==> src/rtl/console_in_fifo.sv <==
// console_in_fifo: byte queue between the UART receiver and the
// Wrapper console input, presenting bytes with a four-phase ack.
module console_in_fifo #(
    parameter int DEPTH  = 8,
    parameter int ADDR_W = 3
) (
    input  logic              CLK,
    input  logic              RESETn,
    input  logic [7:0]        RX_DATA,
    input  logic              RX_VALID,
    output logic [7:0]        CONSOLE_IN,
    output logic              CONSOLE_IN_valid,
    input  logic              CONSOLE_IN_ack,
    output logic [ADDR_W:0]   COUNT,
    output logic              FULL,
    output logic              OVERFLOW
);

    typedef enum logic [1:0] {
        IDLE,
        PRESENT,
        WAIT_ACK_LOW
    } state_t;

    localparam logic [ADDR_W:0]   FULL_CNT = (ADDR_W+1)'(DEPTH);
    localparam logic [ADDR_W:0]   CNT_ONE  = 1;
    localparam logic [ADDR_W-1:0] PTR_ONE  = 1;

    state_t state, state_d;

    logic [7:0]        mem [DEPTH];
    logic [ADDR_W-1:0] wr_ptr, rd_ptr;
    logic              load, pop, wr_en, drop;

    // A full FIFO still accepts a byte when the head leaves on the same edge
    assign wr_en = RX_VALID && (!FULL || pop);
    assign drop  = RX_VALID && FULL && !pop;

    // Handshake state register
    always_ff @(posedge CLK or negedge RESETn) begin
        if (!RESETn) state <= IDLE;
        else         state <= state_d;
    end

    // Next state plus load/pop strobes; a present waits for ack low so a stale ack is ignored
    always_comb begin
        state_d = state;
        load    = 1'b0;
        pop     = 1'b0;
        unique case (state)
            IDLE: begin
                if (COUNT != '0 && !CONSOLE_IN_ack) begin
                    load    = 1'b1;
                    state_d = PRESENT;
                end
            end
            PRESENT: begin
                if (CONSOLE_IN_ack) begin
                    pop     = 1'b1;
                    state_d = WAIT_ACK_LOW;
                end
            end
            WAIT_ACK_LOW: begin
                if (!CONSOLE_IN_ack) state_d = IDLE;
            end
            default: state_d = IDLE;
        endcase
    end

    // Byte storage; contents need no reset
    always_ff @(posedge CLK) begin
        if (wr_en) mem[wr_ptr] <= RX_DATA;
    end

    // Pointers, occupancy, full and sticky overflow
    always_ff @(posedge CLK or negedge RESETn) begin
        if (!RESETn) begin
            wr_ptr   <= '0;
            rd_ptr   <= '0;
            COUNT    <= '0;
            FULL     <= 1'b0;
            OVERFLOW <= 1'b0;
        end else begin
            if (wr_en) wr_ptr <= wr_ptr + PTR_ONE;
            if (pop)   rd_ptr <= rd_ptr + PTR_ONE;
            if (wr_en && !pop) begin
                COUNT <= COUNT + CNT_ONE;
                FULL  <= (COUNT + CNT_ONE) == FULL_CNT;
            end else if (pop && !wr_en) begin
                COUNT <= COUNT - CNT_ONE;
                FULL  <= 1'b0;
            end
            if (drop) OVERFLOW <= 1'b1;
        end
    end

    // Registered console outputs; data holds its last value after the pop
    always_ff @(posedge CLK or negedge RESETn) begin
        if (!RESETn) begin
            CONSOLE_IN       <= 8'h00;
            CONSOLE_IN_valid <= 1'b0;
        end else if (load) begin
            CONSOLE_IN       <= mem[rd_ptr];
            CONSOLE_IN_valid <= 1'b1;
        end else if (pop) begin
            CONSOLE_IN_valid <= 1'b0;
        end
    end

endmodule

==> config.mk <==
export PLATFORM = ihp-sg13g2
export DESIGN_NAME = console_in_fifo
export DESIGN_NICKNAME = d
export VERILOG_FILES = /design/src/rtl/console_in_fifo.sv
export SDC_FILE = /design/constraint.sdc
export NUM_CORES = 1
export LEC_CHECK = 0
export ABC_AREA = 1
export BUFFER_PORTS_ARGS = -buffer_cell sg13g2_buf_2
export CORE_UTILIZATION = 50
export DETAILED_ROUTE_END_ITERATION = 8
export MAX_ROUTING_LAYER = Metal4
export PLACE_DENSITY_LB_ADDON = 0.15
export SLEW_MARGIN = 0
export SYNTH_ARGS = -nofsm -noshare
export SYNTH_HDL_FRONTEND = slang
export SYNTH_SLANG_ARGS = --single-unit
==> constraint.sdc <==
create_clock -name CLK -period 2 [get_ports CLK]
set_input_delay 0.4 -clock CLK [delete_from_list [all_inputs] [get_ports CLK]]
set_output_delay 0.4 -clock CLK [all_outputs]
set_load 0.1 [all_outputs]
==> results.cfg, run 1 <==
[clocking]
clockRootBuffer = buf_4
ctsResizeCount = 0
cts_tree = done
numCtsBuffers = 17
cts_sinks = 87
clockBufferDepth = 2
hold_buffers = 0
insertion_delay_ns = 0.34
h-tree-depth = 4
clk_pin_slew_ns = 0.04
post-cts-setup-buffers = 0

[die]
die_area_um2 = 24500
initial_core_util = 0.521
taps = 0
die_w_um = 157
pin_count = 27
core_area_um2 = 14200
placement_rows = 31
die_y_um = 157

[worst_setup_path]
path_buf_inv = 3
arrival_ns = 1.57
cpLargestDelayFamily = simple AND/OR/NAND/NOR gates
slowest_delay_ns = 0.25
path_max_fanout = 7
worstSetupEndpointType = flip-flop
worstSetupPathType = flip-flop to flip-flop
required_ns = 2.21
crit_chain = inv_4 -> nand3_1 -> nand2_2 -> nand2_2 -> inv_1 -> nand3_1 -> buf_1 -> o21ai_1
cp-start-kind = flip-flop
crit_slowest_cell = nand3_1

[sta]
fin_crit_sh = 0.680
hold_violations = 0
tns_ns = 0
setup_ws_ns = 0.640
slew_violations = 0
min_period_ns = 1.36
whs_ns = 0.252
setup_viol = 0
max-slew-margin-rel = 0.872
rsz0062_at_grt = false
max_clock_freq_mhz = 735
clock_skew_ns = 0.00249
worst_pin_slew_ns = 0.320
drv_fanout = 1

[synthesis]
ys_warn_count = 1
avgSynthCellArea_um2 = 16.0
synth_cell_types = 22
syn_inst = 461
syn_area_um2 = 7390
ys_seq_area_frac = 0.577
ys.flop_type = dfrbpq_1
ys_ff_latch = 87

[route]
wl_mm = 12.9
vias = 3288
routedWlPerCell_um = 22.0
drc = 0
drt_first_pass_iters = 4
drtIter0Drc = 189
post_drt_via_cell_ratio = 5.60
drtAntennaViolNets = 0

[status]
violations = fanout limit
status = finished with violations

[final_layout]
post-route-util = 0.604
fin_nets = 592
design_area_um2 = 8560
diodes = 0
syn_to_final_growth_pct = 15.9
n_fill_cell = 797
drive_gt1_frac = 0.0886
instances_no_fill = 587

[global_route]
antenna_found_initial = 0
grt_pass1_vias = 3374
gr-total-overflow = 0
grt_max_degree = 17
grt_usage = 0.104
grt_pass1_wl_mm = 20.7

[power]
p_leak_nw = 382
ir_drop_mv = 8.51
finalPower_mw = 6.79
power.density_nw_per_um2 = 793

[min_path]
hold_path.class = primary input to async pin

[placed_design]
gp_congestion = 0.545
portBuffers = 26
dpl_cell_area_um2 = 8120
place_inst = 561
dpl.hpwl_mm = 10.1
preCtsSetupSlack_ns = 0.381

[job]
maxCapViolations = 0
-- layout make-up --
class,instances,area (um^2),share of cell area
Sequential cell,87,4260,0.498
Clock inverter,9,49.0,0.00572
Clock buffer,17,392,0.0458
Multi-Input combinational cell,318,2730,0.319
Timing Repair Buffer,58,475,0.0555
Inverter,34,191,0.0223
Tie cell,64,464,0.0542
-- power by group --
part	switching (mW)	internal (mW)
clock	0.452	0.617
combinational	1.36	0.639
sequential	0.310	3.41
-- worst paths after layout --
| check | start | end | slack (ns) | cells past startpoint |
|---|---|---|---|---|
| min in group CLK | RX_DATA[4] | mem[6][4] | 0.25 | 3 |
| max in group asynchronous | RESETn | rd_ptr[0] | 1.27 | 3 |
| max reg2reg | state[1] | mem[1][0] | 0.64 | 8 |
| min | RESETn | COUNT[2] | 0.25 | 1 |
| min reg2reg | OVERFLOW | OVERFLOW | 0.28 | 2 |
| max | state[1] | mem[1][0] | 0.64 | 8 |
-- Yosys cell counts, types with 6 or more instances --
library cell	number	area (um^2)
a21oi_1	21	191
buf_1	10	72.6
buf_2	8	72.6
dfrbpq_1	87	4260
inv_1	33	180
nand2_1	114	827
nand2_2	6	65.3
nand2b_1	29	263
nand3_1	61	553
nor2_1	9	65.3
o21ai_1	63	572
xnor2_1	7	102
-- logic make-up (layout without fill, tap and decap cells) --
group | count (synthesis) | after routing | synth area share
other | 1 | 64 | 0.000983
xor gates and xnor gates | 8 | 8 | 0.0157
and+or+nand+nor | 224 | 224 | 0.247
AOI/OAI and AO/OA | 86 | 86 | 0.106
DFF | 87 | 87 | 0.577
buffers and inverters | 55 | 118 | 0.0526
-- flip-flops by register name (all words and copies together), names as in the netlist --
register          cells
state                 2
CONSOLE_IN            8
COUNT                 4
CONSOLE_IN_valid      1
wr_ptr                3
OVERFLOW              1
FULL                  1
rd_ptr                3
mem                  64
-- layout by cell type (no fill, tap or decap) --
cell      count
inv_1        42
tiehi        64
buf_2        26
nand2_2       6
nand3_1      61
buf_1        31
o21ai_1      63
a21oi_1      21
buf_4         2
xnor2_1       7
dfrbpq_1     87
a22oi_1       1
a21o_1        1
nor3_1        2
nor2_1        9
buf_8        16
inv_4         1
nand2b_1     29
xor2_1        1
nor2b_1       2
nand2_1     114
nor3_2        1
-- worst register-to-register path, delay by kind of cell, from the launching register on --
family                 cells  stage delay [ns]
AOI/OAI and AO/OA          1             0.10
buffers and inverters      3             0.31
DFF                        1             0.21
and+or+nand+nor            4             0.62
-- layer usage --
layer | global-route usage | vias to the layer above | routed length, um
Metal5 | - | - | 0
Metal4 | 0.00205 | 0 | 359
Metal3 | 0.123 | 57 | 5820
Metal2 | 0.183 | 1474 | 6710
Metal1 | - | 1757 | -
(Power assumes the default switching activity.)
==> inputs of run 2 (changes only) <==
- ABC_AREA: 1 -> 0
- clock period: 2 -> 1.4 ns (I/O delays scaled with it)
==> results.cfg, run 2 <==
[final_layout]
largest_reg_flops = 64
reg_top3 = mem (64), CONSOLE_IN (8), COUNT (4)
instances_no_fill = 396
layout_common_cells = dfrbpq_1, mux2_1, tiehi
drive_gt1_frac = 0.134
final_common_cell = dfrbpq_1
fin_nets = 401
regMostFlops = mem
syn_to_final_growth_pct = 15.7
diodes = 0

[sta]
drv_fanout = 1
slew_violations = 0
max_clock_freq_mhz = 793
hold_violations = 0
setup_ws_ns = 0.138
clock_skew_ns = 0.00767
setup_viol = 0
fin_crit_sh = 0.901
rsz0062_at_grt = false
max-slew-margin-rel = 0.880
min_period_ns = 1.26
worst_pin_slew_ns = 0.301

[die]
placement_rows = 31
taps = 0
die_y_um = 155
core_area_um2 = 13900
pin_count = 27
die_w_um = 155
die_area_um2 = 23900
initial_core_util = 0.513

[global_route]
grt_max_degree = 17
grt_pass1_wl_mm = 16.6
gr-total-overflow = 0
antenna_found_initial = 0
grt_pass1_vias = 2495
grt_usage = 0.0885

[clocking]
ctsResizeCount = 0
cts_sinks = 87
cts_tree = done
clk_pin_slew_ns = 0.03
h-tree-depth = 4
insertion_delay_ns = 0.34
numCtsBuffers = 17
clockBufferDepth = 2
clockRootBuffer = buf_4

[synthesis]
ys_seq_area_frac = 0.596
syn_inst = 275
avgSynthCellArea_um2 = 26.0
ys.flop_type = dfrbpq_1
ys_ff_latch = 87
yosysTopAreaCellShare = 0.596
synth_area_leaders = dfrbpq_1, mux2_1, mux4_1
synth_most_common_cell = dfrbpq_1
yosys.area.top_type = dfrbpq_1
ys_warn_count = 1
netlist_top_cells_count = dfrbpq_1, mux2_1, mux4_1
syn_area_um2 = 7150
synth_cell_types = 29

[worst_setup_path]
cpLargestDelayFamily = simple AND/OR/NAND/NOR gates
worstSetupPathType = flip-flop to flip-flop
crit_slowest_cell = and3_1
crit_chain = nand3b_1 -> a21oi_2 -> and3_1 -> mux2_1
worstSetupEndpointType = flip-flop
timing.rr.start = state[0]
arrival_ns = 1.48
crit_path_start = state[0]
required_ns = 1.62
path_max_fanout = 8
cp-start-kind = flip-flop
slowest_delay_ns = 0.36
path_buf_inv = 0

[min_path]
hold_path.class = primary input to flip-flop
min_from = CONSOLE_IN_ack

[route]
metal3WireLength_mm = 5.11
drtIter0Drc = 120
vias = 2251
post_drt_via_cell_ratio = 5.68
wl_mm = 10.3
routedWlPerCell_um = 26.0
drt_first_pass_iters = 4
metal2_length_mm = 5.08
wl_metal4_um = 107
drtAntennaViolNets = 0
drc = 0

[placed_design]
place_inst = 368
preCtsSetupSlack_ns = -0.00970
portBuffers = 26
gp_congestion = 0.551
dpl.hpwl_mm = 7.54

[power]
power.density_nw_per_um2 = 1150
p_leak_nw = 410
ir_drop_mv = 10.5

[status]
violations = fanout limit
status = finished with violations

[job]
maxCapViolations = 0
==> run 2: cell types whose count changed after synthesis, moves of 4 or more <==
cell	before	now
o21ai_1	63	9
a21oi_1	21	10
buf_4	2	10
mux4_1	0	16
buf_2	8	4
mux2_1	0	64
inv_1	33	6
nand3_1	61	4
nor2b_1	2	10
buf_1	10	3
nand2_2	6	0
nand2_1	114	10
nand2b_1	29	1
==> run 2: final cells by class <==
class	count	area (um^2)
Inverter	6	32.7
Tie cell	64	464
Clock inverter	9	49.0
Clock buffer	17	392
Sequential cell	87	4260
Multi-Input combinational cell	162	2600
Fill cell	675	5670
Timing Repair Buffer	51	477
==> run 2: cells by family (layout without fill, tap and decap cells) <==
family / after synthesis / after routing / synth area share
flip-flops: 87 / 87 / 0.596
multiplexers: 80 / 80 / 0.248
other: 1 / 64 / 0.00101
AO/OA/AOI/OAI: 23 / 23 / 0.0309
XOR/XNOR: 11 / 11 / 0.0223
AND/OR/NAND/NOR: 48 / 48 / 0.0629
buffers and inverters: 25 / 83 / 0.0396
==> run 2: power by group <==
group | switching [mW] | internal, mW
registers | 0.450 | 4.86
clock network | 0.635 | 0.882
logic | 1.29 | 1.40
total | 2.38 | 7.14
==> run 2: per-layer routing <==
| metal | GRT usage | share of wire |
|---|---|---|
| Metal4 | 0 | 0.010 |
| Metal5 | - | 0 |
| Metal2 | 0.150 | 0.49 |
| Metal3 | 0.109 | 0.50 |
==> run 2: worst paths after layout <==
kind	endpoint	slack [ns]	cells past startpoint
max	mem[5][6]	0.14	4
min	state[0]	0.07	2
max reg2reg	mem[5][6]	0.14	4
min reg2reg	CONSOLE_IN[7]	0.28	2
max in group asynchronous	CONSOLE_IN[2]	0.93	2
min in group asynchronous	rd_ptr[0]	0.18	1
==> run 2: what timing repair did <==
| item | in CTS | in global routing |
|---|---|---|
| setup buffers | 0 | 2 |
| hold buffers | 0 | 0 |
| setup endpoints to repair | 0 | 17 |
==> run 2: stage by stage <==
stage | setup TNS, ns | area [um^2] | util | hold slack (ns) | power (mW)
after detailed placement | -0.0281 | 7820 | 0.561 | 0.275 | 8.05
after CTS | 0 | 8260 | 0.592 | 0.0694 | 9.57
final | 0 | 8280 | 0.594 | 0.0746 | 9.52
after global placement | -0.102 | 7820 | 0.561 | 0.271 | 8.02
after floorplan | 0 | 7610 | - | 0.266 | 7.48
after global routing | 0 | 8280 | 0.594 | 0.0531 | 9.97
==> run 2: worst reg2reg max path, delay by kind of cell (launching register included) <==
family,cells,stage delay (ns)
AO/OA/AOI/OAI,1,0.17
flip-flops,1,0.22
multiplexers,1,0.23
AND/OR/NAND/NOR,2,0.52
==> inputs of run 3 (changes only) <==
- clock period: 1.4 -> 1.53 ns (I/O delays scaled with it)
==> results.cfg, run 3 (same netlist as run 2, synthesis figures left out) <==
[sta]
fin_crit_sh = 0.862
tns_ns = 0
min_period_ns = 1.32
setup_viol = 0
hold_violations = 0
worst_pin_slew_ns = 0.245
slew_violations = 0
rsz0062_at_grt = false
drv_fanout = 1
max-slew-margin-rel = 0.902
clock_skew_ns = 0.00243
max_clock_freq_mhz = 758

[clocking]
hold_buffers = 0
insertion_delay_ns = 0.33
clk_pin_slew_ns = 0.03
clockBufferDepth = 2
ctsResizeCount = 0
numCtsBuffers = 17
cts_sinks = 87
cts_tree = done
clockRootBuffer = buf_4
post-cts-setup-buffers = 0
h-tree-depth = 4

[power]
switching_share = 0.251
ir_drop_mv = 12.9
power.density_nw_per_um2 = 1060
p_clk_frac = 0.160
pwr-share-comb = 0.282
p_int_mw = 6.54
sequentialPowerShare = 0.559
p_leak_nw = 409
p_sw_mw = 2.19

[final_layout]
fin_nets = 400
regMostFlops = mem
final_common_cell = dfrbpq_1
reg_top3 = mem (64), CONSOLE_IN (8), COUNT (4)
multi_input_area_um2 = 2600
drive_gt1_frac = 0.139
layout_common_cells = dfrbpq_1, mux2_1, tiehi
n_fill_cell = 688
instances_no_fill = 395
diodes = 0
largest_reg_flops = 64
syn_to_final_growth_pct = 15.5
regArea_um2 = 4260

[global_route]
grt_pass1_vias = 2522
grt_pass1_wl_mm = 17.1
grt_usage = 0.0904
grt_max_degree = 17
gr-total-overflow = 0
antenna_found_initial = 0

[worst_setup_path]
timing.rr.start = state[0]
arrival_ns = 1.54
required_ns = 1.75
slowest_delay_ns = 0.31
worstSetupPathType = flip-flop to flip-flop
worstReg2RegEnd = mem[5][1]
crit_chain = nand3b_1 -> a21oi_2 -> buf_1 -> and3_1 -> mux2_1
crit_slowest_cell = and3_1
regToRegSetupSlack_ns = 0.21
path_max_fanout = 8
worst-r2r-cell-count = 5
worstSetupEndpointType = flip-flop
cp-start-kind = flip-flop

[die]
die_area_um2 = 23900
die_w_um = 155
placement_rows = 31
die_y_um = 155
pin_count = 27
initial_core_util = 0.513
taps = 0
core_area_um2 = 13900

[placed_design]
dpl.hpwl_mm = 7.85
portBuffers = 26
gp_congestion = 0.550
place_inst = 369

[min_path]
min_from = CONSOLE_IN_ack
hold_path.class = primary input to flip-flop
worstHoldEndpoint = state[0]
whs_path_depth = 2

[route]
drtAntennaViolNets = 0
post_drt_via_cell_ratio = 5.75
vias = 2270
routedWlPerCell_um = 27.1
wl_mm = 10.7
drc = 0
drt_first_pass_iters = 4
drtIter0Drc = 60

[status]
status = finished with violations
violations = fanout limit

[job]
maxCapViolations = 0
## run 3: cell count changes in the layout (fill, tap and decap cells not counted)
cell	change
buf_1	-3
buf_2	+2
buf_4	+1
buf_8	-1
## run 3: worst max-delay path, delay by kind of cell, from the launching register on
kind	cells	cell delay [ns]
simple gates	2	0.45
flops	1	0.22
mux	1	0.21
compound gates	1	0.16
buf+inv	1	0.16
## run 3: layout make-up
| cell class | instances | share of cell area |
|---|---|---|
| multi-input combinational | 162 | 0.315 |
| clock inverter | 9 | 0.00593 |
| sequential | 87 | 0.516 |
| inverter | 6 | 0.00395 |
| tie | 64 | 0.0562 |
| clock buffer | 17 | 0.0474 |
| timing repair buffer | 50 | 0.0562 |
## run 3: how the worst max path moves through the flow
| stage | from | end | slack (ns) | cells after the start |
|---|---|---|---|---|
| after global placement | CONSOLE_IN_ack | mem[1][5] | 0.1 | 6 |
| after detailed placement | CONSOLE_IN_ack | mem[5][1] | 0.08 | 6 |
| after CTS | state[0] | mem[5][1] | 0.21 | 5 |
| after floorplan | COUNT[0] | CONSOLE_IN[1] | 0.25 | 6 |
| after global routing | state[0] | mem[1][5] | 0.13 | 5 |
| final | state[0] | mem[5][1] | 0.21 | 5 |
## run 3: power by group through the flow
stage          clock network (mW)  registers (mW)  logic, mW
3_5_place_dp                    0            4.92       2.47
6_report                     1.39            4.88       2.46
5_1_grt                      1.52            4.97       2.66
2_1_floorplan                   0            5.21       1.63
4_1_cts                      1.42            4.89       2.49
3_3_place_gp                    0            4.90       2.44
## run 3: routing by layer
layer   global-route usage  wire length (um)  share of wire
Metal5                   -                 0              0
Metal4             0.00153               110          0.010
Metal3               0.104              4870           0.46
Metal2               0.161              5710           0.53
## run 3: metrics by stage
stage          hold slack [ns]  instance area [um^2]   util  setup WS [ns]  power [mW]
6_report                 0.107                  8270  0.593          0.211        8.73
5_1_grt                 0.0877                  8270  0.593          0.128        9.14
4_1_cts                 0.0955                  8270  0.593          0.211        8.79
3_5_place_dp             0.275                  7830  0.561         0.0752        7.39
3_3_place_gp             0.271                  7830  0.561         0.0983        7.34
2_1_floorplan            0.266                  7610      -          0.248        6.84
